This design was run with modified .lib files in place of the original ASAP7 PDK's. Gate delays, capacitances and power were changed (see the excerpt below), so these are not the results of the original ASAP7. The PDK's .lef, .gds and wire RC files are unchanged.

<file path="src/rtl/fir_result_sink.sv">
// Receive end of the FIR output stream: round-half-up requantize, saturate, buffer in a FWFT FIFO.
// Optional peak tracker enabled by defining FIR_SINK_PEAK_EN.
module fir_result_sink #(
  parameter int IN_W  = 19,
  parameter int OUT_W = 8,
  parameter int SHIFT = 4,
  parameter int DEPTH = 4
) (
  input  logic                     clock,
  input  logic                     reset,
  input  logic                     valid_in,
  input  logic [IN_W-1:0]          y_in,
  output logic [OUT_W-1:0]         data_out,
  output logic                     valid_out,
  input  logic                     ready_in,
  output logic [$clog2(DEPTH):0]   count,
  output logic                     sat,
  output logic                     overflow,
`ifdef FIR_SINK_PEAK_EN
  output logic [OUT_W-1:0]         peak,
  input  logic                     peak_clr,
`endif
  output logic [7:0]               drop_count
);

  localparam int AW = $clog2(DEPTH);
  localparam int CW = AW + 1;
  localparam logic [IN_W:0]  ONE_W    = {{IN_W{1'b0}}, 1'b1};
  localparam logic [IN_W:0]  RND      = ONE_W << (SHIFT - 1);
  localparam logic [IN_W:0]  QMAX     = {{(IN_W + 1 - OUT_W){1'b0}}, {OUT_W{1'b1}}};
  localparam logic [CW-1:0]  FULL_CNT = CW'(DEPTH);

  typedef enum logic [1:0] {
    ST_EMPTY   = 2'd0,
    ST_PARTIAL = 2'd1,
    ST_FULL    = 2'd2
  } state_t;

  state_t             r_state, w_state_nxt;
  logic [CW-1:0]      r_count, w_count_nxt;
  logic [AW-1:0]      r_wr_ptr, r_rd_ptr, w_rd_inc;
  logic [OUT_W:0]     r_mem [DEPTH];
  logic [OUT_W:0]     r_head, w_head_nxt;
  logic               r_overflow;
  logic [7:0]         r_drop_cnt;

  logic [IN_W:0]      w_sum, w_shr;
  logic               w_s;
  logic [OUT_W-1:0]   w_q;
  logic [OUT_W:0]     w_entry;
  logic               w_pop, w_push, w_drop, w_full;

  // Extra MSB keeps the rounding add from wrapping at full-scale input.
  assign w_sum   = {1'b0, y_in} + RND;
  assign w_shr   = w_sum >> SHIFT;
  assign w_s     = (w_shr > QMAX);
  assign w_q     = w_s ? {OUT_W{1'b1}} : w_shr[OUT_W-1:0];
  assign w_entry = {w_s, w_q};

  assign w_full   = (r_state == ST_FULL);
  assign w_pop    = (r_state != ST_EMPTY) && ready_in;
  assign w_push   = valid_in && (!w_full || w_pop);
  assign w_drop   = valid_in && w_full && !w_pop;
  assign w_rd_inc = r_rd_ptr + AW'(1);

  always_comb begin
    w_count_nxt = r_count;
    w_state_nxt = r_state;
    w_head_nxt  = r_head;
    case ({w_push, w_pop})
      2'b10:   w_count_nxt = r_count + CW'(1);
      2'b01:   w_count_nxt = r_count - CW'(1);
      default: w_count_nxt = r_count;
    endcase
    if (w_count_nxt == {CW{1'b0}}) begin
      w_state_nxt = ST_EMPTY;
    end else if (w_count_nxt == FULL_CNT) begin
      w_state_nxt = ST_FULL;
    end else begin
      w_state_nxt = ST_PARTIAL;
    end
    // The head register is refilled directly from the input when the FIFO would otherwise run dry.
    if (w_push && ((r_count == {CW{1'b0}}) || (w_pop && (r_count == CW'(1))))) begin
      w_head_nxt = w_entry;
    end else if (w_pop && (r_count > CW'(1))) begin
      w_head_nxt = r_mem[w_rd_inc];
    end else begin
      w_head_nxt = r_head;
    end
  end

  always_ff @(posedge clock) begin
    if (w_push) begin
      r_mem[r_wr_ptr] <= w_entry;
    end
  end

  always_ff @(posedge clock or posedge reset) begin
    if (reset) begin
      r_state    <= ST_EMPTY;
      r_count    <= {CW{1'b0}};
      r_wr_ptr   <= {AW{1'b0}};
      r_rd_ptr   <= {AW{1'b0}};
      r_head     <= {(OUT_W + 1){1'b0}};
      r_overflow <= 1'b0;
      r_drop_cnt <= 8'd0;
    end else begin
      r_state    <= w_state_nxt;
      r_count    <= w_count_nxt;
      r_head     <= w_head_nxt;
      r_overflow <= w_drop;
      if (w_push) begin
        r_wr_ptr <= r_wr_ptr + AW'(1);
      end
      if (w_pop) begin
        r_rd_ptr <= w_rd_inc;
      end
      if (w_drop && (r_drop_cnt != 8'hFF)) begin
        r_drop_cnt <= r_drop_cnt + 8'd1;
      end
    end
  end

`ifdef FIR_SINK_PEAK_EN
  logic [OUT_W-1:0] r_peak;

  always_ff @(posedge clock or posedge reset) begin
    if (reset) begin
      r_peak <= {OUT_W{1'b0}};
    end else if (peak_clr) begin
      r_peak <= w_push ? w_q : {OUT_W{1'b0}};
    end else if (w_push && (w_q > r_peak)) begin
      r_peak <= w_q;
    end
  end

  assign peak = r_peak;
`endif

  assign valid_out  = (r_state != ST_EMPTY);
  assign data_out   = r_head[OUT_W-1:0];
  assign sat        = r_head[OUT_W];
  assign count      = r_count;
  assign overflow   = r_overflow;
  assign drop_count = r_drop_cnt;

endmodule

</file>
<file path="config.mk">
export PLATFORM = asap7
export DESIGN_NAME = fir_result_sink
export DESIGN_NICKNAME = d
export VERILOG_FILES = /design/src/rtl/fir_result_sink.sv
export SDC_FILE = /design/constraint.sdc
export NUM_CORES = 1
export LEC_CHECK = 0
export BC_NLDM_LIB_FILES = /design/modified/asap7sc7p5t_AO_RVT_FF_nldm_211120.lib /design/modified/asap7sc7p5t_INVBUF_RVT_FF_nldm_220122.lib /design/modified/asap7sc7p5t_OA_RVT_FF_nldm_211120.lib /design/modified/asap7sc7p5t_SIMPLE_RVT_FF_nldm_211120.lib /design/modified/asap7sc7p5t_SEQ_RVT_FF_nldm_220123.lib
export BUFFER_PORTS_ARGS = -buffer_cell BUFx4_ASAP7_75t_R
export CORE_ASPECT_RATIO = 0.8
export CORE_MARGIN = 1
export CORE_UTILIZATION = 45
export CORNER = BC
export DETAILED_ROUTE_END_ITERATION = 7
export HOLD_SLACK_MARGIN = 5.0
export PLACE_DENSITY = 0.66
export SLEW_MARGIN = 20
export SYNTH_ARGS = -nofsm -noshare
export SYNTH_HDL_FRONTEND = slang
export SYNTH_SLANG_ARGS = --single-unit
</file>
<file path="constraint.sdc">
# times in ps, capacitances in fF
create_clock -name clock -period 400 [get_ports clock]
set_clock_uncertainty 15 [all_clocks]
set_input_delay 20 -clock clock [delete_from_list [all_inputs] [get_ports clock]]
set_output_delay 20 -clock clock [all_outputs]
set_load 0.5 [all_outputs]
</file>
<file path="asap7_excerpts/config.mk">
# From asap7/config.mk (excerpt)
# The design's config.mk overrides what is set with ?=.
export DONT_USE_CELLS          = *x1p*_ASAP7* *xp*_ASAP7*
export DONT_USE_CELLS          += SDF* ICG*
export MIN_ROUTING_LAYER       ?= M2
export MIN_CLK_ROUTING_LAYER   ?= M4
export MAX_ROUTING_LAYER       ?= M7
</file>
<file path="asap7_excerpts/tech.lef">
# From asap7/lef/asap7_tech_1x_201209.lef (excerpt)
LAYER M1
  TYPE ROUTING ;
  DIRECTION VERTICAL ;
  PITCH 0.036 ;
  WIDTH 0.018 ;
END M1
LAYER M2
  TYPE ROUTING ;
  DIRECTION HORIZONTAL ;
  WIDTH 0.018 ;
  PITCH 0.045 0.036 ;
END M2
LAYER M3
  TYPE ROUTING ;
  DIRECTION VERTICAL ;
  PITCH 0.036 ;
  WIDTH 0.018 ;
END M3
LAYER M4
  TYPE ROUTING ;
  DIRECTION HORIZONTAL ;
  PITCH 0.048 ;
  WIDTH 0.024 ;
END M4
LAYER M5
  TYPE ROUTING ;
  DIRECTION VERTICAL ;
  PITCH 0.048 ;
  WIDTH 0.024 ;
END M5
LAYER M6
  TYPE ROUTING ;
  DIRECTION HORIZONTAL ;
  PITCH 0.064 ;
  WIDTH 0.032 ;
END M6
LAYER M7
  TYPE ROUTING ;
  DIRECTION VERTICAL ;
  PITCH 0.064 ;
  WIDTH 0.032 ;
  TYPE ROUTING ;
  DIRECTION VERTICAL ;
END M7
# From asap7/lef/asap7sc7p5t_28_R_1x_220121a.lef (excerpt)
SITE asap7sc7p5t
  CLASS CORE ;
  SIZE 0.054 BY 0.270 ;
END asap7sc7p5t
</file>
<file path="asap7_excerpts/setRC.tcl">
# From asap7/setRC.tcl (excerpt)
# Resistance in kohm and capacitance in fF, per um of wire. Final timing uses extracted values instead.
set_layer_rc -layer M2 -resistance 4.62311E-02 -capacitance 1.84542E-01
set_layer_rc -layer M3 -resistance 3.63251E-02 -capacitance 1.53955E-01
set_layer_rc -layer M4 -resistance 2.03083E-02 -capacitance 1.89434E-01
set_layer_rc -layer M5 -resistance 1.93005E-02 -capacitance 1.71593E-01
set_layer_rc -layer M6 -resistance 1.18619E-02 -capacitance 1.76146E-01
set_layer_rc -layer M7 -resistance 1.25311E-02 -capacitance 1.47030E-01
set_wire_rc -signal -resistance 3.23151E-02 -capacitance 1.73323E-01
set_wire_rc -clock -resistance 5.13971E-02 -capacitance 1.44549E-01
</file>
<file path="asap7_excerpts/modified/cells.lib">
/* modified .lib (not the original values) */
/* An excerpt, not the whole library; the values are the modified ones that the flow read. It holds,
   for a selection of cell families, the type with the most instances after synthesis (run 1). Some
   cells of the worst setup path after synthesis (run 1) are included. Delay tables are given for
   some arcs of that path, cut to the rows and columns near its slews and loads. Of an arc's
   conditions, only those that set its delay on the path are kept. The other tables are samples, cut
   to their first index points. All files have the units and conditions of the first. Everything
   else is left out. */
/* /design/modified/asap7sc7p5t_AO_RVT_FF_nldm_211120.lib (modified) */
library (asap7sc7p5t_AO_RVT_FF_nldm_211120) {
  delay_model : table_lookup;
  capacitive_load_unit (1,ff);
  leakage_power_unit : "1pW";
  time_unit : "1ps";
  voltage_unit : "1V";
  nom_voltage : 0.77;
  lu_table_template (delay_template_7x7_x1) {
    variable_1 : input_net_transition;
    variable_2 : total_output_net_capacitance;
  }
  cell (AO21x1_ASAP7_75t_R) {
    area : 0.08748;
    leakage_power () {
      value : 77.9143;
    }
    pin (Y) {
      direction : output;
      function : "(A1 * A2) + (B)";
    }
    pin (A1) {
      direction : input;
      capacitance : 0.520807;
    }
    pin (A2) {
      direction : input;
      capacitance : 0.532705;
    }
    pin (B) {
      direction : input;
      capacitance : 0.532949;
    }
  }
  cell (AO32x1_ASAP7_75t_R) {
    area : 0.11664;
    pin (Y) {
      direction : output;
      function : "(A1 * A2 * A3) + (B1 * B2)";
      timing () {
        related_pin : "B1";
        timing_sense : positive_unate;
        timing_type : combinational;
        when : "(A1 * A2 * !A3 * B2)";
        cell_rise (delay_template_7x7_x1) {
          index_1 ("10, 20, 40");
          index_2 ("0.72, 1.44");
          values ( \
            "21.2549, 24.4731", \
            "24.3503, 27.5626", \
            "29.1015, 32.3898" \
          );
        }
      }
    }
    pin (A1) {
      direction : input;
      capacitance : 0.466984;
    }
    pin (A2) {
      direction : input;
      capacitance : 0.394579;
    }
    pin (A3) {
      direction : input;
      capacitance : 0.434656;
    }
    pin (B1) {
      direction : input;
      capacitance : 0.408164;
    }
    pin (B2) {
      direction : input;
      capacitance : 0.372195;
    }
  }
}
/* /design/modified/asap7sc7p5t_INVBUF_RVT_FF_nldm_220122.lib (modified) */
library (asap7sc7p5t_INVBUF_RVT_FF_nldm_211120) {
  lu_table_template (delay_template_7x7_x1) {
    variable_1 : input_net_transition;
    variable_2 : total_output_net_capacitance;
  }
  cell (BUFx2_ASAP7_75t_R) {
    area : 0.0729;
    leakage_power () {
      value : 110.463;
    }
    pin (Y) {
      direction : output;
      function : "A";
      timing () {
        related_pin : "A";
        timing_sense : positive_unate;
        timing_type : combinational;
        cell_rise (delay_template_7x7_x1) {
          index_1 ("5, 10");
          index_2 ("1.44, 2.88");
          values ( \
            "19.1212, 22.5672", \
            "21.4187, 24.856" \
          );
        }
      }
    }
    pin (A) {
      direction : input;
      capacitance : 0.4097;
    }
  }
  cell (INVx1_ASAP7_75t_R) {
    area : 0.04374;
    leakage_power () {
      value : 27.0714;
    }
    pin (Y) {
      direction : output;
      function : "!A";
    }
    pin (A) {
      direction : input;
      capacitance : 0.478601;
    }
  }
  cell (INVx3_ASAP7_75t_R) {
    area : 0.0729;
    pin (Y) {
      direction : output;
      function : "!A";
      timing () {
        related_pin : "A";
        timing_sense : negative_unate;
        timing_type : combinational;
        cell_rise (delay_template_7x7_x1) {
          index_1 ("5, 10, 20");
          index_2 ("1.44, 2.88, 5.76");
          values ( \
            "6.8049, 8.87218, 12.9351", \
            "8.67241, 11.3729, 15.6268", \
            "11.3397, 14.869, 20.4491" \
          );
        }
      }
    }
    pin (A) {
      direction : input;
      capacitance : 1.37161;
    }
  }
}
/* /design/modified/asap7sc7p5t_OA_RVT_FF_nldm_211120.lib (modified) */
library (asap7sc7p5t_OA_RVT_FF_nldm_211120) {
  lu_table_template (delay_template_7x7_x1) {
    variable_1 : input_net_transition;
    variable_2 : total_output_net_capacitance;
  }
  cell (OA21x2_ASAP7_75t_R) {
    area : 0.10206;
    leakage_power () {
      value : 166.934;
    }
    pin (Y) {
      direction : output;
      function : "(A1 * B) + (A2 * B)";
      timing () {
        related_pin : "A1";
        timing_sense : positive_unate;
        timing_type : combinational;
        cell_rise (delay_template_7x7_x1) {
          index_1 ("5, 10, 20");
          index_2 ("1.44, 2.88, 5.76");
          values ( \
            "15.4645, 17.9666, 22.2526", \
            "16.9095, 19.4122, 23.6948", \
            "19.68, 22.1569, 26.4308" \
          );
        }
      }
    }
    pin (A1) {
      direction : input;
      capacitance : 0.507053;
    }
    pin (A2) {
      direction : input;
      capacitance : 0.531762;
    }
    pin (B) {
      direction : input;
      capacitance : 0.521783;
    }
  }
}
/* /design/modified/asap7sc7p5t_SIMPLE_RVT_FF_nldm_211120.lib (modified) */
library (asap7sc7p5t_SIMPLE_RVT_FF_nldm_250407) {
  lu_table_template (delay_template_7x7) {
    variable_1 : input_net_transition;
    variable_2 : total_output_net_capacitance;
  }
  power_lut_template (power_template_7x7) {
    variable_1 : input_transition_time;
    variable_2 : total_output_net_capacitance;
  }
  cell (AND2x2_ASAP7_75t_R) {
    area : 0.08748;
    cell_leakage_power : 156.276;
    leakage_power () {
      value : 156.276;
    }
    pin (Y) {
      direction : output;
      function : "(A * B)";
    }
    pin (A) {
      direction : input;
      capacitance : 0.542906;
    }
    pin (B) {
      direction : input;
      capacitance : 0.553931;
    }
  }
  cell (AND3x1_ASAP7_75t_R) {
    area : 0.08748;
    pin (Y) {
      direction : output;
      function : "(A * B * C)";
      timing () {
        related_pin : "C";
        timing_sense : positive_unate;
        timing_type : combinational;
        cell_rise (delay_template_7x7) {
          index_1 ("10, 20");
          index_2 ("0.72, 1.44");
          values ( \
            "30.4448, 34.8914", \
            "32.4944, 36.9558" \
          );
        }
      }
    }
    pin (A) {
      direction : input;
      capacitance : 0.627189;
    }
    pin (B) {
      direction : input;
      capacitance : 0.587949;
    }
    pin (C) {
      direction : input;
      capacitance : 0.6196;
    }
  }
  cell (NAND2x1_ASAP7_75t_R) {
    area : 0.08748;
    cell_leakage_power : 63.5298;
    leakage_power () {
      value : 63.5298;
    }
    pin (Y) {
      direction : output;
      function : "(!A) + (!B)";
      timing () {
        related_pin : "A";
        timing_sense : negative_unate;
        timing_type : combinational;
        cell_rise (delay_template_7x7) {
          index_1 ("5, 10, 20");
          index_2 ("0.72, 1.44, 2.88");
          values ( \
            "10.3141, 12.9771, 18.1536", \
            "12.494, 15.1729, 20.3846", \
            "16.3514, 19.5389, 24.9561" \
          );
        }
      }
      internal_power () {
        related_pin : "B";
        rise_power (power_template_7x7) {
          index_1 ("5, 10");
          index_2 ("0.72, 1.44");
          values ( \
            "0.287481, 0.31431", \
            "0.2622, 0.285476" \
          );
        }
      }
    }
    pin (A) {
      direction : input;
      capacitance : 1.12214;
    }
    pin (B) {
      direction : input;
      capacitance : 1.12377;
    }
  }
  cell (NOR2x1_ASAP7_75t_R) {
    area : 0.08748;
    cell_leakage_power : 79.8188;
    leakage_power () {
      value : 79.8188;
    }
    pin (Y) {
      direction : output;
      function : "(!A * !B)";
      timing () {
        related_pin : "A";
        timing_sense : negative_unate;
        timing_type : combinational;
        cell_rise (delay_template_7x7) {
          index_1 ("5, 10");
          index_2 ("0.72, 1.44, 2.88");
          values ( \
            "6.72714, 8.60009, 12.2633", \
            "7.93548, 9.86821, 13.5498" \
          );
        }
      }
    }
    pin (A) {
      direction : input;
      capacitance : 0.784397;
    }
    pin (B) {
      direction : input;
      capacitance : 0.795017;
    }
  }
  cell (OR3x1_ASAP7_75t_R) {
    area : 0.08748;
    cell_leakage_power : 97.561;
    leakage_power () {
      value : 97.561;
    }
    pin (Y) {
      direction : output;
      function : "(A) + (B) + (C)";
      timing () {
        related_pin : "A";
        timing_sense : positive_unate;
        timing_type : combinational;
        cell_rise (delay_template_7x7) {
          index_1 ("5, 10");
          index_2 ("0.72, 1.44");
          values ( \
            "9.58611, 11.5835", \
            "10.9365, 12.9364" \
          );
        }
      }
    }
    pin (A) {
      direction : input;
      capacitance : 0.68638;
    }
    pin (B) {
      direction : input;
      capacitance : 0.643846;
    }
    pin (C) {
      direction : input;
      capacitance : 0.678581;
    }
  }
  cell (TIEHIx1_ASAP7_75t_R) {
    area : 0.04374;
    cell_leakage_power : 0.934034;
    leakage_power () {
      value : 0.934034;
    }
    pin (H) {
      direction : output;
      function : "1";
    }
  }
  cell (XNOR2x2_ASAP7_75t_R) {
    area : 0.16038;
    cell_leakage_power : 196.044;
    leakage_power () {
      value : 196.044;
    }
    pin (Y) {
      direction : output;
      function : "(A * B) + (!A * !B)";
      timing () {
        related_pin : "B";
        timing_sense : non_unate;
        timing_type : combinational;
        cell_rise (delay_template_7x7) {
          index_1 ("5, 10, 20");
          index_2 ("1.44, 2.88, 5.76");
          values ( \
            "29.2038, 32.477, 38.3263", \
            "31.3171, 34.5803, 40.4366", \
            "35.1105, 38.3717, 44.2325" \
          );
        }
      }
      internal_power () {
        related_pin : "B";
        rise_power (power_template_7x7) {
          index_1 ("5, 10, 20");
          index_2 ("1.44, 2.88, 5.76");
          values ( \
            "0.98657, 1.00214, 1.01535", \
            "0.977145, 0.991783, 1.0058", \
            "0.971432, 0.986362, 1.00051" \
          );
        }
      }
    }
    pin (A) {
      direction : input;
      capacitance : 0.757568;
    }
    pin (B) {
      direction : input;
      capacitance : 0.710038;
    }
  }
}
/* /design/modified/asap7sc7p5t_SEQ_RVT_FF_nldm_220123.lib (modified) */
library (asap7sc7p5t_SEQ_RVT_FF_nldm_220123) {
  lu_table_template (delay_template_7x7) {
    variable_1 : input_net_transition;
    variable_2 : total_output_net_capacitance;
  }
  power_lut_template (passive_power_template_7x1) {
    variable_1 : input_transition_time;
  }
  cell (DFFASRHQNx1_ASAP7_75t_R) {
    area : 0.37908;
    pin (QN) {
      direction : output;
      function : "IQN";
      timing () {
        related_pin : "CLK";
        timing_sense : non_unate;
        timing_type : rising_edge;
        cell_fall (delay_template_7x7) {
          index_1 ("5, 10");
          index_2 ("2.88, 5.76");
          values ( \
            "72.0052, 86.8404", \
            "74.3735, 89.2043" \
          );
        }
      }
    }
    pin (CLK) {
      direction : input;
      capacitance : 0.377364;
    }
    pin (D) {
      direction : input;
      capacitance : 0.467572;
    }
    pin (RESETN) {
      direction : input;
      capacitance : 0.602182;
    }
    pin (SETN) {
      direction : input;
      capacitance : 0.873345;
    }
    ff (IQN,IQNN) {
      clear : "!SETN";
      clocked_on : "CLK";
      next_state : "!D";
      preset : "!RESETN";
    }
  }
  cell (DFFHQNx1_ASAP7_75t_R) {
    area : 0.2916;
    leakage_power () {
      value : 236.596;
    }
    pin (QN) {
      direction : output;
      function : "IQN";
    }
    pin (CLK) {
      direction : input;
      capacitance : 0.391508;
      internal_power () {
        when : "(!D * !QN)";
        fall_power (passive_power_template_7x1) {
          index_1 ("5, 10");
          values ( \
            "0.773734, 0.767489" \
          );
        }
      }
    }
    pin (D) {
      direction : input;
      capacitance : 0.466012;
    }
    ff (IQN,IQNN) {
      clocked_on : "CLK";
      next_state : "!D";
    }
  }
}
</file>
Results with the modified .lib:
# Yosys cells after proc, flatten, opt, wreduce, memory -nomap -nowiden
# Memories as Yosys holds them, arrays and structs flattened.
# Index checks and enable logic that the tools add are counted.
dict set report totals {
  regBits 27
  mem_bits_rw 36
  in_bits 23
  out_inout_bits 22
  wordCells 46
  memories 1
}
# memory depth word_bits rd rd_ports_with_merged_regs wr line
set mem_list {}
lappend mem_list {r_mem 4 9 1 0 1 42} ;# logic [OUT_W:0] r_mem [DEPTH];
dict set report classes {
  add_sub_neg 6
  order_cmp 2
  n_eq_ne 6
  muxes 8
  reduce_logical 16
}
# cell count
set ops {}
lappend ops {{19-bit by 4-bit adder with 20-bit output (second input constant)} 1}
lappend ops {{9-bit 2-to-1 mux} 2}
lappend ops {{16-bit by 8-bit > comparator with 1-bit output (second input constant)} 1}
lappend ops {{8-bit by 1-bit adder with 8-bit output (second input constant)} 1}
lappend ops {{1-bit logical AND} 8}
lappend ops {{8-bit 2-to-1 mux} 1}
lappend ops {{8-bit != test (second input constant)} 1}
lappend ops {{3-bit zero test} 2}
lappend ops {{3-bit one-hot mux with 2 select lines} 1}
lappend ops {{2-bit by 1-bit adder with 2-bit output (second input constant)} 2}
lappend ops {{2-bit equality test (second input constant)} 2}
lappend ops {{2-bit 2-to-1 mux} 2}
lappend ops {{2-bit nonzero test} 2}
lappend ops {{3-bit by 1-bit adder with 3-bit output (second input constant)} 1}
lappend ops {{3-bit by 1-bit equality test with 1-bit output (second input constant)} 1}
lappend ops {{3-bit equality test (second input constant)} 1}
lappend ops {{3-bit by 1-bit > comparator with 1-bit output (second input constant)} 1}
lappend ops {{3-bit by 1-bit subtractor with 3-bit output (second input constant)} 1}
lappend ops {{2-bit by 1-bit equality test with 1-bit output (second input constant)} 1}
lappend ops {{1-bit zero test} 2}
lappend ops {{1-bit logical OR} 2}
lappend ops {{1-bit 2-to-1 mux} 2}

# Logic depth before layout (Yosys ltp)
# Gate-level depths: netlist (run 1).
dict set report logic_depth {
  ltp_word 9
  depth_mapped 7
}

# Least setup slack after synthesis (run 1)
# No wires, ideal clock.
dict set report synth_path {
  kind {register to register}
  from {register r_state[0]}
  to {register r_state[1]}
  setup_ps 23.4
  arrival_time_ps 254.8
  t_required_ps 361.6
  path_slack_ps 106.9
  path_stages_with_launch 7
  path_buffers 0
  period_less_slack_ps 293.1
  path_cell_list {DFFASRHQNx1 -> AND2x2 -> INVx3 -> AND3x1 -> AO32x1 -> XNOR2x2 -> AND3x2}
}
dict set report synth_via {
  elab_chain_cells 9
  word_cells_on_any_way 13
  cone_classes {eq/ne: 4; mux: 3; reduce/logical: 6}
}
# item line
set synth_lines {}
lappend synth_lines {{start, declared} 39} ;# state_t r_state, w_state_nxt;
lappend synth_lines {{start signal, assigned} 108} ;# r_state <= w_state_nxt;
lappend synth_lines {{2-bit nonzero test (*)} --}
lappend synth_lines {{named net valid_out} 14} ;# output logic valid_out,
lappend synth_lines {{1-bit logical AND (*)} 61} ;# assign w_pop = (r_state != ST_EMPTY) && ready_in;
lappend synth_lines {{1-bit logical OR} 62} ;# assign w_push = valid_in && (!w_full || w_pop);
lappend synth_lines {{1-bit logical AND} 62}
lappend synth_lines {{2-bit by 1-bit equality test with 1-bit output / 2-bit equality test (equally long branches)} 70} ;# case ({w_push, w_pop})
lappend synth_lines {{3-bit one-hot mux with 2 select lines (*)} 70}
lappend synth_lines {{named net w_count_nxt[2]} 40} ;# logic [CW-1:0] r_count, w_count_nxt;
lappend synth_lines {{3-bit equality test} 77} ;# end else if (w_count_nxt == FULL_CNT) begin
lappend synth_lines {{2-bit 2-to-1 mux} 77}
lappend synth_lines {{2-bit 2-to-1 mux (*)} 75} ;# if (w_count_nxt == {CW{1'b0}}) begin
lappend synth_lines {{named net w_state_nxt[1]} 39}
# Mark *: on every way through the listed nets, which the timed path passes. The rest lies on a longest branch.
# A chain may end at the register's enable or synchronous reset.

# Worst setup path in the final report (run 1)
dict set report layout_path {
  from {register r_state[0]}
  to {register r_state[1]}
}
dict set report layout_via {
  elab_chain_cells 9
  word_cells_on_any_way 13
  cone_classes {eq/ne: 4; mux: 3; reduce/logical: 6}
}
# item line
set layout_lines {}
lappend layout_lines {{2-bit equality test / 2-bit nonzero test (equally long branches)} {60, 61}}
lappend layout_lines {{1-bit zero test / 1-bit logical AND (equally long branches)} {62, 61}}
lappend layout_lines {{1-bit logical OR} 62}
lappend layout_lines {{1-bit logical AND} 62}
lappend layout_lines {{2-bit by 1-bit equality test with 1-bit output / 2-bit equality test (equally long branches)} 70}
lappend layout_lines {{3-bit one-hot mux with 2 select lines (*)} 70}
lappend layout_lines {{named net w_count_nxt[2]} 40}
lappend layout_lines {{3-bit equality test} 77}
lappend layout_lines {{2-bit 2-to-1 mux} 77}
lappend layout_lines {{2-bit 2-to-1 mux (*)} 75}
lappend layout_lines {{named net w_state_nxt[1]} 39}
# Marked as above.

# The excerpt's cells in the synthesized netlist (run 1)
# cell count total_area_um2
set synth_cell_usage {}
lappend synth_cell_usage {NAND2x1 74 6.474}
lappend synth_cell_usage {INVx1 54 2.362}
lappend synth_cell_usage {DFFHQNx1 36 10.498}
lappend synth_cell_usage {DFFASRHQNx1 27 10.235}
lappend synth_cell_usage {OA21x2 27 2.756}
lappend synth_cell_usage {XNOR2x2 19 3.047}
lappend synth_cell_usage {BUFx2 15 1.094}
lappend synth_cell_usage {OR3x1 11 0.962}
lappend synth_cell_usage {AND2x2 10 0.875}
lappend synth_cell_usage {AND3x1 9 0.787}
lappend synth_cell_usage {AO21x1 9 0.787}
lappend synth_cell_usage {NOR2x1 2 0.175}
lappend synth_cell_usage {AO32x1 1 0.117}
lappend synth_cell_usage {INVx3 1 0.073}
lappend synth_cell_usage {TIEHIx1 1 0.044}
lappend synth_cell_usage {{types not in the excerpt (26)} 87 12.014}
lappend synth_cell_usage {{all cells} 383 52.298}

# Worst setup path after synthesis (run 1), arc by arc
# No wires, ideal clock.
dict set report synth_launch {
  kind {register to register}
  launch_clk_at_ps 0.0
}
# cell pins edge_in_out input_transition_ps load_fF arc_delay_ps
set synth_path_arcs {}
lappend synth_path_arcs {DFFASRHQNx1 {CLK -> QN} {rise -> fall} 0.0 3.06 70.6}
lappend synth_path_arcs {AND2x2 {B -> Y} {fall -> fall} 42.7 2.58 44.3}
lappend synth_path_arcs {INVx3 {A -> Y} {fall -> rise} 18.9 2.86 14.4}
lappend synth_path_arcs {AND3x1 {C -> Y} {rise -> rise} 17.2 1.30 35.5}
lappend synth_path_arcs {AO32x1 {B1 -> Y} {rise -> rise} 21.8 0.71 24.7}
lappend synth_path_arcs {XNOR2x2 {B -> Y} {rise -> rise} 11.8 1.09 31.2}
lappend synth_path_arcs {AND3x2 {C -> Y} {rise -> rise} 12.2 0.47 34.0}
dict set report synth_path_end {
  arrival_time_ps 254.8
  t_required_ps 361.6
  path_slack_ps 106.9
}

Results with the modified .lib:
==> results of run 1 <==
metrics by stage:
step / instance area [um^2] / cells
floorplan: 53.4 / 409
global placement: 57.8 / 499
detailed placement: 57.8 / 499
CTS: 60.3 / 529
global route: 60.3 / 529
finish: 60.3 / 529
cells in the final DEF (no fill, tap or decap), types with 2 or more instances in the layout:
cell,count
BUFx4f,2
OR3x1,11
AO221x2,3
OA21x2,27
AND5x2,2
BUFx3,2
DFFHQNx1,36
NOR2x1,2
AO221x1,4
TIEHIx1,27
NAND2x1,74
AND2x2,10
OA31x2,2
AO21x2,2
AND4x2,2
OA22x2,18
INVx3,2
XNOR2x2,19
INVx1,55
AND4x1,2
OAI21x1,7
DFFASRHQNx1,27
BUFx4,50
NAND3x1,3
AND3x1,9
OR5x1,2
XOR2x2,2
AO31x2,2
AO21x1,9
BUFx2,17
OA211x2,17
timing repair:
item                      CTS  global route
setup buffers               0             0
hold endpoints to repair   63             0
hold buffers               14             0
sequential cells by signal, summed over array words and instances, names as in the netlist:
signal	count
r_mem	36
r_head	9
drop_count	8
count	3
r_rd_ptr	2
r_state	2
r_wr_ptr	2
overflow	1
power by group through the flow:
stage          clock [mW]  sequential, mW  combinational, mW
6_report            0.111           0.339              0.353
5_1_grt             0.122           0.342              0.374
4_1_cts             0.115           0.339              0.355
3_5_place_dp            0           0.349              0.351
3_3_place_gp            0           0.348              0.349
2_1_floorplan           0           0.341              0.286
per-layer routing:
layer  vias up  wire length, um
M5           0               24
M6           0                0
M1        1389                -
M3         181              422
M4          27               77
M2        1975              434
M7           -                0
cells by family after synthesis:
logic type,Yosys count,synth area share (%)
buffers and inverters,80,8.92
and+or+nand+nor,122,22.1
xor gates and xnor gates,21,6.44
AOI/OAI and AO/OA,96,22.8
other,1,0.0836
DFF,63,39.6
worst reg2reg max path: cells and delay by family (launching register included):
kind	cells	stage delay, ps
and+or+nand+nor	3	120
xor gates and xnor gates	1	32
buffers and inverters	1	16
AOI/OAI and AO/OA	1	26
DFF	1	82
how the worst max path moves through the flow:
stage                  endpoint       start  cells past startpoint  slack (ps)
floorplan            r_state[1]  r_state[0]                      6         107
global placement    r_mem[2][1]     y_in[5]                      7          72
detailed placement  r_mem[2][1]     y_in[5]                      7          73
CTS                  r_state[1]  r_state[0]                      6          92
global route         r_state[1]  r_state[0]                      6          82
finish               r_state[1]  r_state[0]                      6          92
final cells by class:
type | instances | area (um^2)
Tie cell | 27 | 1.18
Clock buffer | 14 | 1.37
Multi-Input combinational cell | 239 | 26.9
Tap cell | 70 | 2.04
Inverter | 56 | 2.49
Clock inverter | 2 | 0.117
Timing Repair Buffer | 58 | 5.53
Fill cell | 633 | 53.0
Sequential cell | 63 | 20.7
==> run summary, run 1 <==
grt M2 use -> 19.3%
clock share of power -> 13.8%
Tcrit/Tclk final -> 77.1%
mean number of vias per cell -> 6.75
htree depth -> 3
vias in the first global route -> 3,204
# DRC -> 0
I/O pin cnt -> 45
final hold violations -> 0
delay-heaviest family, CP -> simple AND/OR/NAND/NOR gates
DP HPWL -> 660 um
M4 Use GR -> 2.55%
P per Cell Area -> 13,300 nW/um^2
post-synthesis async set-or-reset flop share -> 42.9%
Detail Route Antenna Nets -> 0
total power -> 0.803 mW
Detailed Routing Iterations Pass 1 -> 4
CTS clk-pin slew, worst paths -> 20 ps
GRT Total Usage -> 7.44%
syn avg cell area -> 0.137 um^2
CP max FO -> 5
Post-synth top flop -> DFFHQNx1
Root Buffer -> BUFx4
Yosys cell types -> 41
Crit path required time -> 433 ps
Switching Share -> 34.8%
Synth Instances -> 383
Critical R2R Launch -> r_state[0]
min cycle time layout -> 308 ps
final setup vio count -> 0
Crit Path Class -> reg2reg
Vias -> 3,572
Netlist Area Pre-Place -> 52.3 um^2
Gate power share -> 43.9%
TritonCTS buffer count -> 9
ant diodes -> 0
largest net degree at the start of global routing -> 39
GR peak layer -> M2
Buf+Inv Stages, Crit Path -> 1
P_sw -> 0.280 mW
leading post-synthesis cells by cell area -> DFFHQNx1 20%, DFFASRHQNx1 20%, NAND2x1 12%
Final Max Slew Viols -> 0
global-route wire length before repair -> 1.54 mm
Sink Count -> 63
width of the chip -> 14.1 um
Synth Register Bits -> 63
CP endpoint kind -> register
M3 Use GR -> 13.0%
crit path DAT -> 342 ps
die height -> 11.6 um
Max VDD drop -> 3050 uV
Hold Path Class -> in2async
crit-path cells -> AND2x2 -> INVx3 -> AND3x1 -> AO32x1 -> XNOR2x2 -> AND3x2
I/O Buffers -> 41
status -> finished, final reports clean
top-area cell type share of the netlist area -> 20.1%
FF-to-FF setup slack -> 92 ps
LEAKAGE -> 46.2 nW
share of layout cells above drive strength 1 -> 40.5%
worst slew pin tran -> 205 ps
Clock Latency Late Sink -> 66 ps
unrepaired setup endpoints after global routing -> no
register area share after synthesis -> 39.6%
Synth area leader -> DFFHQNx1
post-layout util -> 53.2%
setup ws final -> 91.5 ps
starting DRC count in detailed routing -> 88
Sequential Power Share -> 42.2%
core area -> 113 um^2
CTS tree -> done
hold slack final -> 6.42 ps
Setup TNS Final -> 0 ps
Worst Setup Start Kind -> register
yosys synthesis warning count -> 1
placer congestion estimate -> 0.548
Reg2Reg Depth -> 6
Std-Cell Rows -> 35
clk buf depth -> 2
P_int -> 0.523 mW
total grt overflow -> 0
area delta synth->final -> 15.3%
CP max stage delay -> 82 ps
dpl ws -> 72.7 ps
maximum clock rate -> 3240 MHz
Synth top cells by count -> 74 x NAND2x1, 54 x INVx1, 36 x DFFHQNx1
initial core utilization -> 46.2%
total wire length -> 957 um
wire per inst -> 1.81 um
Die Footprint -> 164 um^2
fin nets -> 477
# resized after CTS -> 0
reg2reg end -> r_state[1]
Max Cap Violations -> 0
count leader, synth -> NAND2x1
slowest CP cell -> DFFASRHQNx1
max_slew headroom -> 35.8%
Note: power is estimated with default switching activity, not from simulation.
==> run 2, diff against run 1 <==
--- a/config.mk
+++ b/config.mk
@@ -13,7 +13,7 @@
 export CORNER = BC
 export DETAILED_ROUTE_END_ITERATION = 7
 export HOLD_SLACK_MARGIN = 5.0
-export PLACE_DENSITY = 0.66
+export PLACE_DENSITY = 0.68
 export SLEW_MARGIN = 20
 export SYNTH_ARGS = -nofsm -noshare
 export SYNTH_HDL_FRONTEND = slang
==> constraint.sdc (replaced) <==
# times in ps, capacitances in fF
create_clock -name clock -period 265 [get_ports clock]
set_clock_uncertainty 15 [all_clocks]
set_input_delay 13.25 -clock clock [delete_from_list [all_inputs] [get_ports clock]]
set_output_delay 13.25 -clock clock [all_outputs]
set_load 0.5 [all_outputs]
Results with the modified .lib:
==> run summary, run 2 (same netlist as run 1, synthesis figures left out) <==
commonest non-fill, non-tap cell in the layout -> NAND2x1 (unchanged)
min cycle time layout -> 282 ps (was 308 ps)
final hold violations -> 0 (unchanged)
dpl ws -> -29.7 ps (was 72.7 ps)
total wire length -> 1.03 mm (was 957 um)
LEAKAGE -> 54.2 nW (was 46.2 nW)
TritonCTS buffer count -> 9 (unchanged)
Vias -> 3,737 (was 3,572)
starting DRC count in detailed routing -> 51 (was 88)
most frequent cells in the layout -> 74 x NAND2x1, 51 x INVx1, 50 x BUFx4 (was 74 x NAND2x1, 55 x INVx1, 50 x BUFx4)
Die Footprint -> 164 um^2 (unchanged)
die height -> 11.6 um (unchanged)
maximum clock rate -> 3540 MHz (was 3240 MHz)
Sink Count -> 63 (unchanged)
max_slew headroom -> 35.9% (was 35.8%)
Post-Place Cells -> 542 (was 499)
vias in the first global route -> 3,423 (was 3,204)
failing checks -> negative setup slack
width of the chip -> 14.1 um (unchanged)
Crit path required time -> 295 ps (was 433 ps)
DP HPWL -> 753 um (was 660 um)
worst slew pin tran -> 205 ps (about the same)
wire per inst -> 1.80 um (was 1.81 um)
crit-path cells -> AND2x2 -> INVx3 -> AND3x1 -> AO32x1 -> XNOR2x2 -> AND3x2 (unchanged)
Clock Latency Late Sink -> 66 ps (about the same)
CP max stage delay -> 68 ps (was 82 ps)
Finished Layout Cells -> 575 (was 529)
status -> finished with violations (was finished, final reports clean)
ant diodes -> 0 (unchanged)
core area -> 113 um^2 (unchanged)
crit path DAT -> 313 ps (was 342 ps)
Max Cap Violations -> 0 (unchanged)
wl on M2 -> 458 um (was 434 um)
Std-Cell Rows -> 35 (unchanged)
final setup vio count -> 10 (was 0)
htree depth -> 3 (unchanged)
I/O pin cnt -> 45 (unchanged)
global-route wire length before repair -> 1.65 mm (was 1.54 mm)
mean number of vias per cell -> 6.50 (was 6.75)
clk buf depth -> 2 (unchanged)
I/O Buffers -> 41 (unchanged)
CTS clk-pin slew, worst paths -> 21 ps (was 20 ps)
fin nets -> 523 (was 477)
Root Buffer -> BUFx4 (unchanged)
max FFs per register -> 36 (unchanged)
placer congestion estimate -> 0.550 (was 0.548)
hold slack final -> 9.64 ps (was 6.42 ps)
# DRC -> 0 (unchanged)
CP max FO -> 3 (was 5)
Detail Route Antenna Nets -> 0 (unchanged)
total grt overflow -> 0 (unchanged)
GRT Total Usage -> 7.93% (was 7.44%)
Crit Path Class -> reg2reg (unchanged)
Biggest register -> r_mem (unchanged)
unrepaired setup endpoints after global routing -> yes (was no)
Final Max Slew Viols -> 0 (unchanged)
slowest CP cell -> DFFASRHQNx1 (unchanged)
Finished Cell Area -> 66.0 um^2 (was 60.3 um^2)
CTS tree -> done (unchanged)
Hold Path Class -> in2reg (was in2async)
Buf+Inv Stages, Crit Path -> 1 (unchanged)
DP Area -> 62.2 um^2 (was 57.8 um^2)
share of layout cells above drive strength 1 -> 47.3% (was 40.5%)
M3 WL -> 484 um (was 422 um)
initial core utilization -> 46.2% (unchanged)
CP endpoint kind -> register (unchanged)
Tcrit/Tclk final -> 107% (was 77.1%)
Detailed Routing Iterations Pass 1 -> 4 (unchanged)
post-layout util -> 58.3% (was 53.2%)
Worst Setup Start Kind -> register (unchanged)
delay-heaviest family, CP -> simple AND/OR/NAND/NOR gates (unchanged)
setup ws final -> -17.3 ps (was 91.5 ps)
Max VDD drop -> 6300 uV (was 3050 uV)
M4 WL post-DR -> 60 um (was 77 um)
area delta synth->final -> 26.3% (was 15.3%)
largest net degree at the start of global routing -> 28 (was 39)
P per Cell Area -> 20,100 nW/um^2 (was 13,300 nW/um^2)
[run 2: final timing paths]
kind | start | to | slack [ps] | cells past startpoint
worst max register to register | r_state[0] | r_state[1] | -17 | 6
worst min-delay path | y_in[15] | r_head[5] | 10 | 4
min in group asynchronous | reset | drop_count[1] | 18 | 4
worst min register to register | r_mem[0][2] | r_mem[0][2] | 48 | 2
max in group asynchronous | reset | r_rd_ptr[1] | 179 | 4
worst max-delay path | r_state[0] | r_state[1] | -17 | 6
[run 2: power by group]
part	switching, mW	internal [mW]
registers	0.0271	0.470
logic	0.328	0.306
clock network	0.105	0.0949
total	0.460	0.870
[run 2: final cells by class]
cell class,instances,area [um^2]
fill,608,47.2
multi-input combinational,240,27.3
sequential,63,20.7
timing repair buffer,103,10.4
inverter,56,2.55
tap,70,2.04
clock buffer,13,1.65
tie,27,1.18
clock inverter,3,0.204
[run 2: stage by stage]
stage | setup TNS, ps | power, mW
6_report | -65.8 | 1.33
5_1_grt | -132 | 1.38
4_1_cts | -52.2 | 1.33
3_5_place_dp | -1196 | 1.11
3_3_place_gp | -957 | 1.11
2_1_floorplan | -64.9 | 0.954
[run 2: tightest hold or removal path, stage by stage]
cell,delay [ps]
BUFx4,25
AO21x1,16
AO211x2,28
AO221x2,28
[run 2: what timing repair did]
item	in CTS	in global routing
setup endpoints to repair	9	19
setup buffers	3	2
endpoints found under the hold margin	46	0
hold buffers	11	0
cloned	1	0
pin swaps	8	6
resized for setup	7	3
[run 2: per-layer routing]
layer | global-route usage [%] | up-vias | part of all wire (%)
M7 | 0 | - | 0
M6 | 0 | 0 | 0
M5 | 2.27 | 0 | 3.0
M4 | 2.15 | 33 | 5.8
M3 | 15.3 | 159 | 47
M2 | 19.1 | 2063 | 44
M1 | - | 1482 | -
==> run 3, diff against run 2 <==
--- a/config.mk
+++ b/config.mk
@@ -5,6 +5,7 @@
 export SDC_FILE = /design/constraint.sdc
 export NUM_CORES = 1
 export LEC_CHECK = 0
+export ABC_CLOCK_PERIOD_IN_PS = 265
 export BC_NLDM_LIB_FILES = /design/modified/asap7sc7p5t_AO_RVT_FF_nldm_211120.lib /design/modified/asap7sc7p5t_INVBUF_RVT_FF_nldm_220122.lib /design/modified/asap7sc7p5t_OA_RVT_FF_nldm_211120.lib /design/modified/asap7sc7p5t_SIMPLE_RVT_FF_nldm_211120.lib /design/modified/asap7sc7p5t_SEQ_RVT_FF_nldm_220123.lib
 export BUFFER_PORTS_ARGS = -buffer_cell BUFx4_ASAP7_75t_R
 export CORE_ASPECT_RATIO = 0.8
@@ -14,6 +15,7 @@
 export DETAILED_ROUTE_END_ITERATION = 7
 export HOLD_SLACK_MARGIN = 5.0
 export PLACE_DENSITY = 0.68
+export SETUP_SLACK_MARGIN = 30.0
 export SLEW_MARGIN = 20
 export SYNTH_ARGS = -nofsm -noshare
 export SYNTH_HDL_FRONTEND = slang
Results with the modified .lib:
==> run summary, run 3 (same netlist as run 1, synthesis figures left out) <==
clk buf depth -> 2 (unchanged)
Detailed Routing Iterations Pass 1 -> 4 (unchanged)
CTS tree -> done (unchanged)
crit-path cells -> AND2x2 -> INVx3 -> AND3x4 -> AO22x1 -> XNOR2x2 -> AND3x2 (was AND2x2 -> INVx3 -> AND3x1 -> AO32x1 -> XNOR2x2 -> AND3x2)
min cycle time layout -> 277 ps (was 282 ps)
total power -> 1.32 mW (was 1.33 mW)
Crit Path Class -> reg2reg (unchanged)
ant diodes -> 0 (unchanged)
worst slew pin tran -> 201 ps (was 205 ps)
wire per inst -> 1.81 um (was 1.80 um)
max_slew headroom -> 37.3% (was 35.9%)
GR peak layer -> M2 (unchanged)
most frequent cells in the layout -> 71 x NAND2x1, 46 x INVx1, 46 x BUFx4 (was 74 x NAND2x1, 51 x INVx1, 50 x BUFx4)
CP max FO -> 3 (unchanged)
CP max stage delay -> 68 ps (about the same)
die height -> 11.6 um (unchanged)
grt M2 use -> 19.4% (was 19.1%)
core area -> 113 um^2 (unchanged)
I/O pin cnt -> 45 (unchanged)
maximum clock rate -> 3610 MHz (was 3540 MHz)
largest net degree at the start of global routing -> 28 (unchanged)
unrepaired setup endpoints after global routing -> yes (unchanged)
total grt overflow -> 0 (unchanged)
vias in the first global route -> 3,536 (was 3,423)
final hold violations -> 0 (unchanged)
max FFs per register -> 36 (unchanged)
Sink Count -> 63 (unchanged)
P_int -> 0.844 mW (was 0.870 mW)
global-route wire length before repair -> 1.69 mm (was 1.65 mm)
starting DRC count in detailed routing -> 76 (was 51)
Vias -> 3,780 (was 3,737)
M4 Use GR -> 2.64% (was 2.15%)
DP HPWL -> 738 um (was 753 um)
Post-Place Cells -> 538 (was 542)
Biggest register -> r_mem (unchanged)
Final Max Slew Viols -> 0 (unchanged)
P per Cell Area -> 19,600 nW/um^2 (was 20,100 nW/um^2)
Finished Layout Cells -> 580 (was 575)
commonest non-fill, non-tap cell in the layout -> NAND2x1 (unchanged)
TritonCTS buffer count -> 9 (unchanged)
GRT Total Usage -> 8.13% (was 7.93%)
M3 Use GR -> 15.5% (was 15.3%)
Clock Latency Late Sink -> 67 ps (was 66 ps)
clock share of power -> 12.8% (was 15.0%)
Switching Share -> 35.8% (was 34.6%)
failing checks -> negative setup slack (unchanged)
Max VDD drop -> 5540 uV (was 6300 uV)
final setup vio count -> 16 (was 10)
Max Cap Violations -> 0 (unchanged)
mean number of vias per cell -> 6.52 (was 6.50)
Hold Path Class -> in2reg (unchanged)
setup ws final -> -11.7 ps (was -17.3 ps)
Tcrit/Tclk final -> 104% (was 107%)
Setup TNS Final -> -39.1 ps (was -65.8 ps)
fin nets -> 528 (was 523)
width of the chip -> 14.1 um (unchanged)
Root Buffer -> BUFx4 (unchanged)
area delta synth->final -> 28.2% (was 26.3%)
Worst Setup Start Kind -> register (unchanged)
# DRC -> 0 (unchanged)
Gate power share -> 49.4% (was 47.6%)
htree depth -> 3 (unchanged)
Crit path required time -> 300 ps (was 295 ps)
LEAKAGE -> 56.2 nW (was 54.2 nW)
Std-Cell Rows -> 35 (unchanged)
CP endpoint kind -> register (unchanged)
initial core utilization -> 46.2% (unchanged)
Detail Route Antenna Nets -> 0 (unchanged)
CTS clk-pin slew, worst paths -> 20 ps (was 21 ps)
share of layout cells above drive strength 1 -> 50.0% (was 47.3%)
Sequential Power Share -> 37.8% (was 37.3%)
slowest CP cell -> DFFASRHQNx1 (unchanged)
fill count -> 568 (was 608)
Die Footprint -> 164 um^2 (unchanged)
crit path DAT -> 311 ps (was 313 ps)
total wire length -> 1.05 mm (was 1.03 mm)
placer congestion estimate -> 0.555 (was 0.550)
I/O Buffers -> 41 (unchanged)
status -> finished with violations (unchanged)
P_sw -> 0.471 mW (was 0.460 mW)
==> run 3: cell types whose count changed in the layout (fill, tap and decap cells not counted), sizes merged <==
| cell | delta |
|---|---|
| INV | +2 |
| OR3 | +1 |
| BUF | +2 |
==> run 3: path summary, 6_finish.rpt <==
check / start / endpoint / slack [ps] / depth (start not counted)
setup / recovery: r_state[1] / r_state[1] / -12 / 6
hold / removal: ready_in / r_rd_ptr[0] / 8 / 5
setup reg to reg: r_state[1] / r_state[1] / -12 / 6
hold reg to reg: r_mem[0][8] / r_mem[0][8] / 46 / 2
max in group asynchronous: reset / r_head[3] / 183 / 4
min in group asynchronous: reset / drop_count[6] / 15 / 4
==> run 3: cell type report <==
class / count / area, um^2 / share of cell area (%)
Sequential cell: 63 / 20.7 / 30.9
Clock buffer: 11 / 1.11 / 1.65
Clock inverter: 5 / 0.365 / 0.543
Inverter: 56 / 2.65 / 3.96
Tap cell: 70 / 2.04 / 3.04
Multi-Input combinational cell: 241 / 28.0 / 41.7
Tie cell: 27 / 1.18 / 1.76
Timing Repair Buffer: 107 / 11.0 / 16.4
==> run 3: power by group through the flow <==
stage	combinational, mW	clock [mW]	sequential [mW]
5_1_grt	0.684	0.184	0.501
2_1_floorplan	0.451	0	0.515
3_5_place_dp	0.600	0	0.511
4_1_cts	0.642	0.173	0.497
3_3_place_gp	0.593	0	0.510
6_report	0.650	0.168	0.497
==> run 3: critical path: cells and delay by family (launching register included) <==
kind                      cells  cell delay [ps]
AOI/OAI and AO/OA             1               21
xor gates and xnor gates      1               35
buffers and inverters         1               12
DFF                           1               68
and+or+nand+nor               3              108
==> run 3: timing repair <==
item,CTS,global route
resized for setup,21,14
pin swaps,24,12
hold buffers,7,0
hold endpoints to repair,50,0
gates cloned,3,0
endpoints found under the setup margin,65,70
setup buffers,10,6
==> run 3: per-stage QoR <==
step                cell area (um^2)  hold slack, ps  setup WS [ps]  util, %
floorplan                       54.5            15.5          -28.1        -
global placement                62.1            46.0          -9.13     54.8
detailed placement              62.1            46.1          -13.1     54.8
CTS                             66.1            7.19          -13.6     58.4
global route                    67.1            5.57          -18.3     59.2
finish                          67.1            8.23          -11.7     59.2
==> run 3: layer usage <==
| layer | share of wire, % | wire (um) | vias to the layer above |
|---|---|---|---|
| M4 | 8.5 | 89 | 36 |
| M5 | 3.1 | 33 | 0 |
| M6 | 0 | 0 | 0 |
| M1 | - | - | 1492 |
| M3 | 47 | 493 | 187 |
| M2 | 41 | 434 | 2065 |
| M7 | 0 | 0 | - |
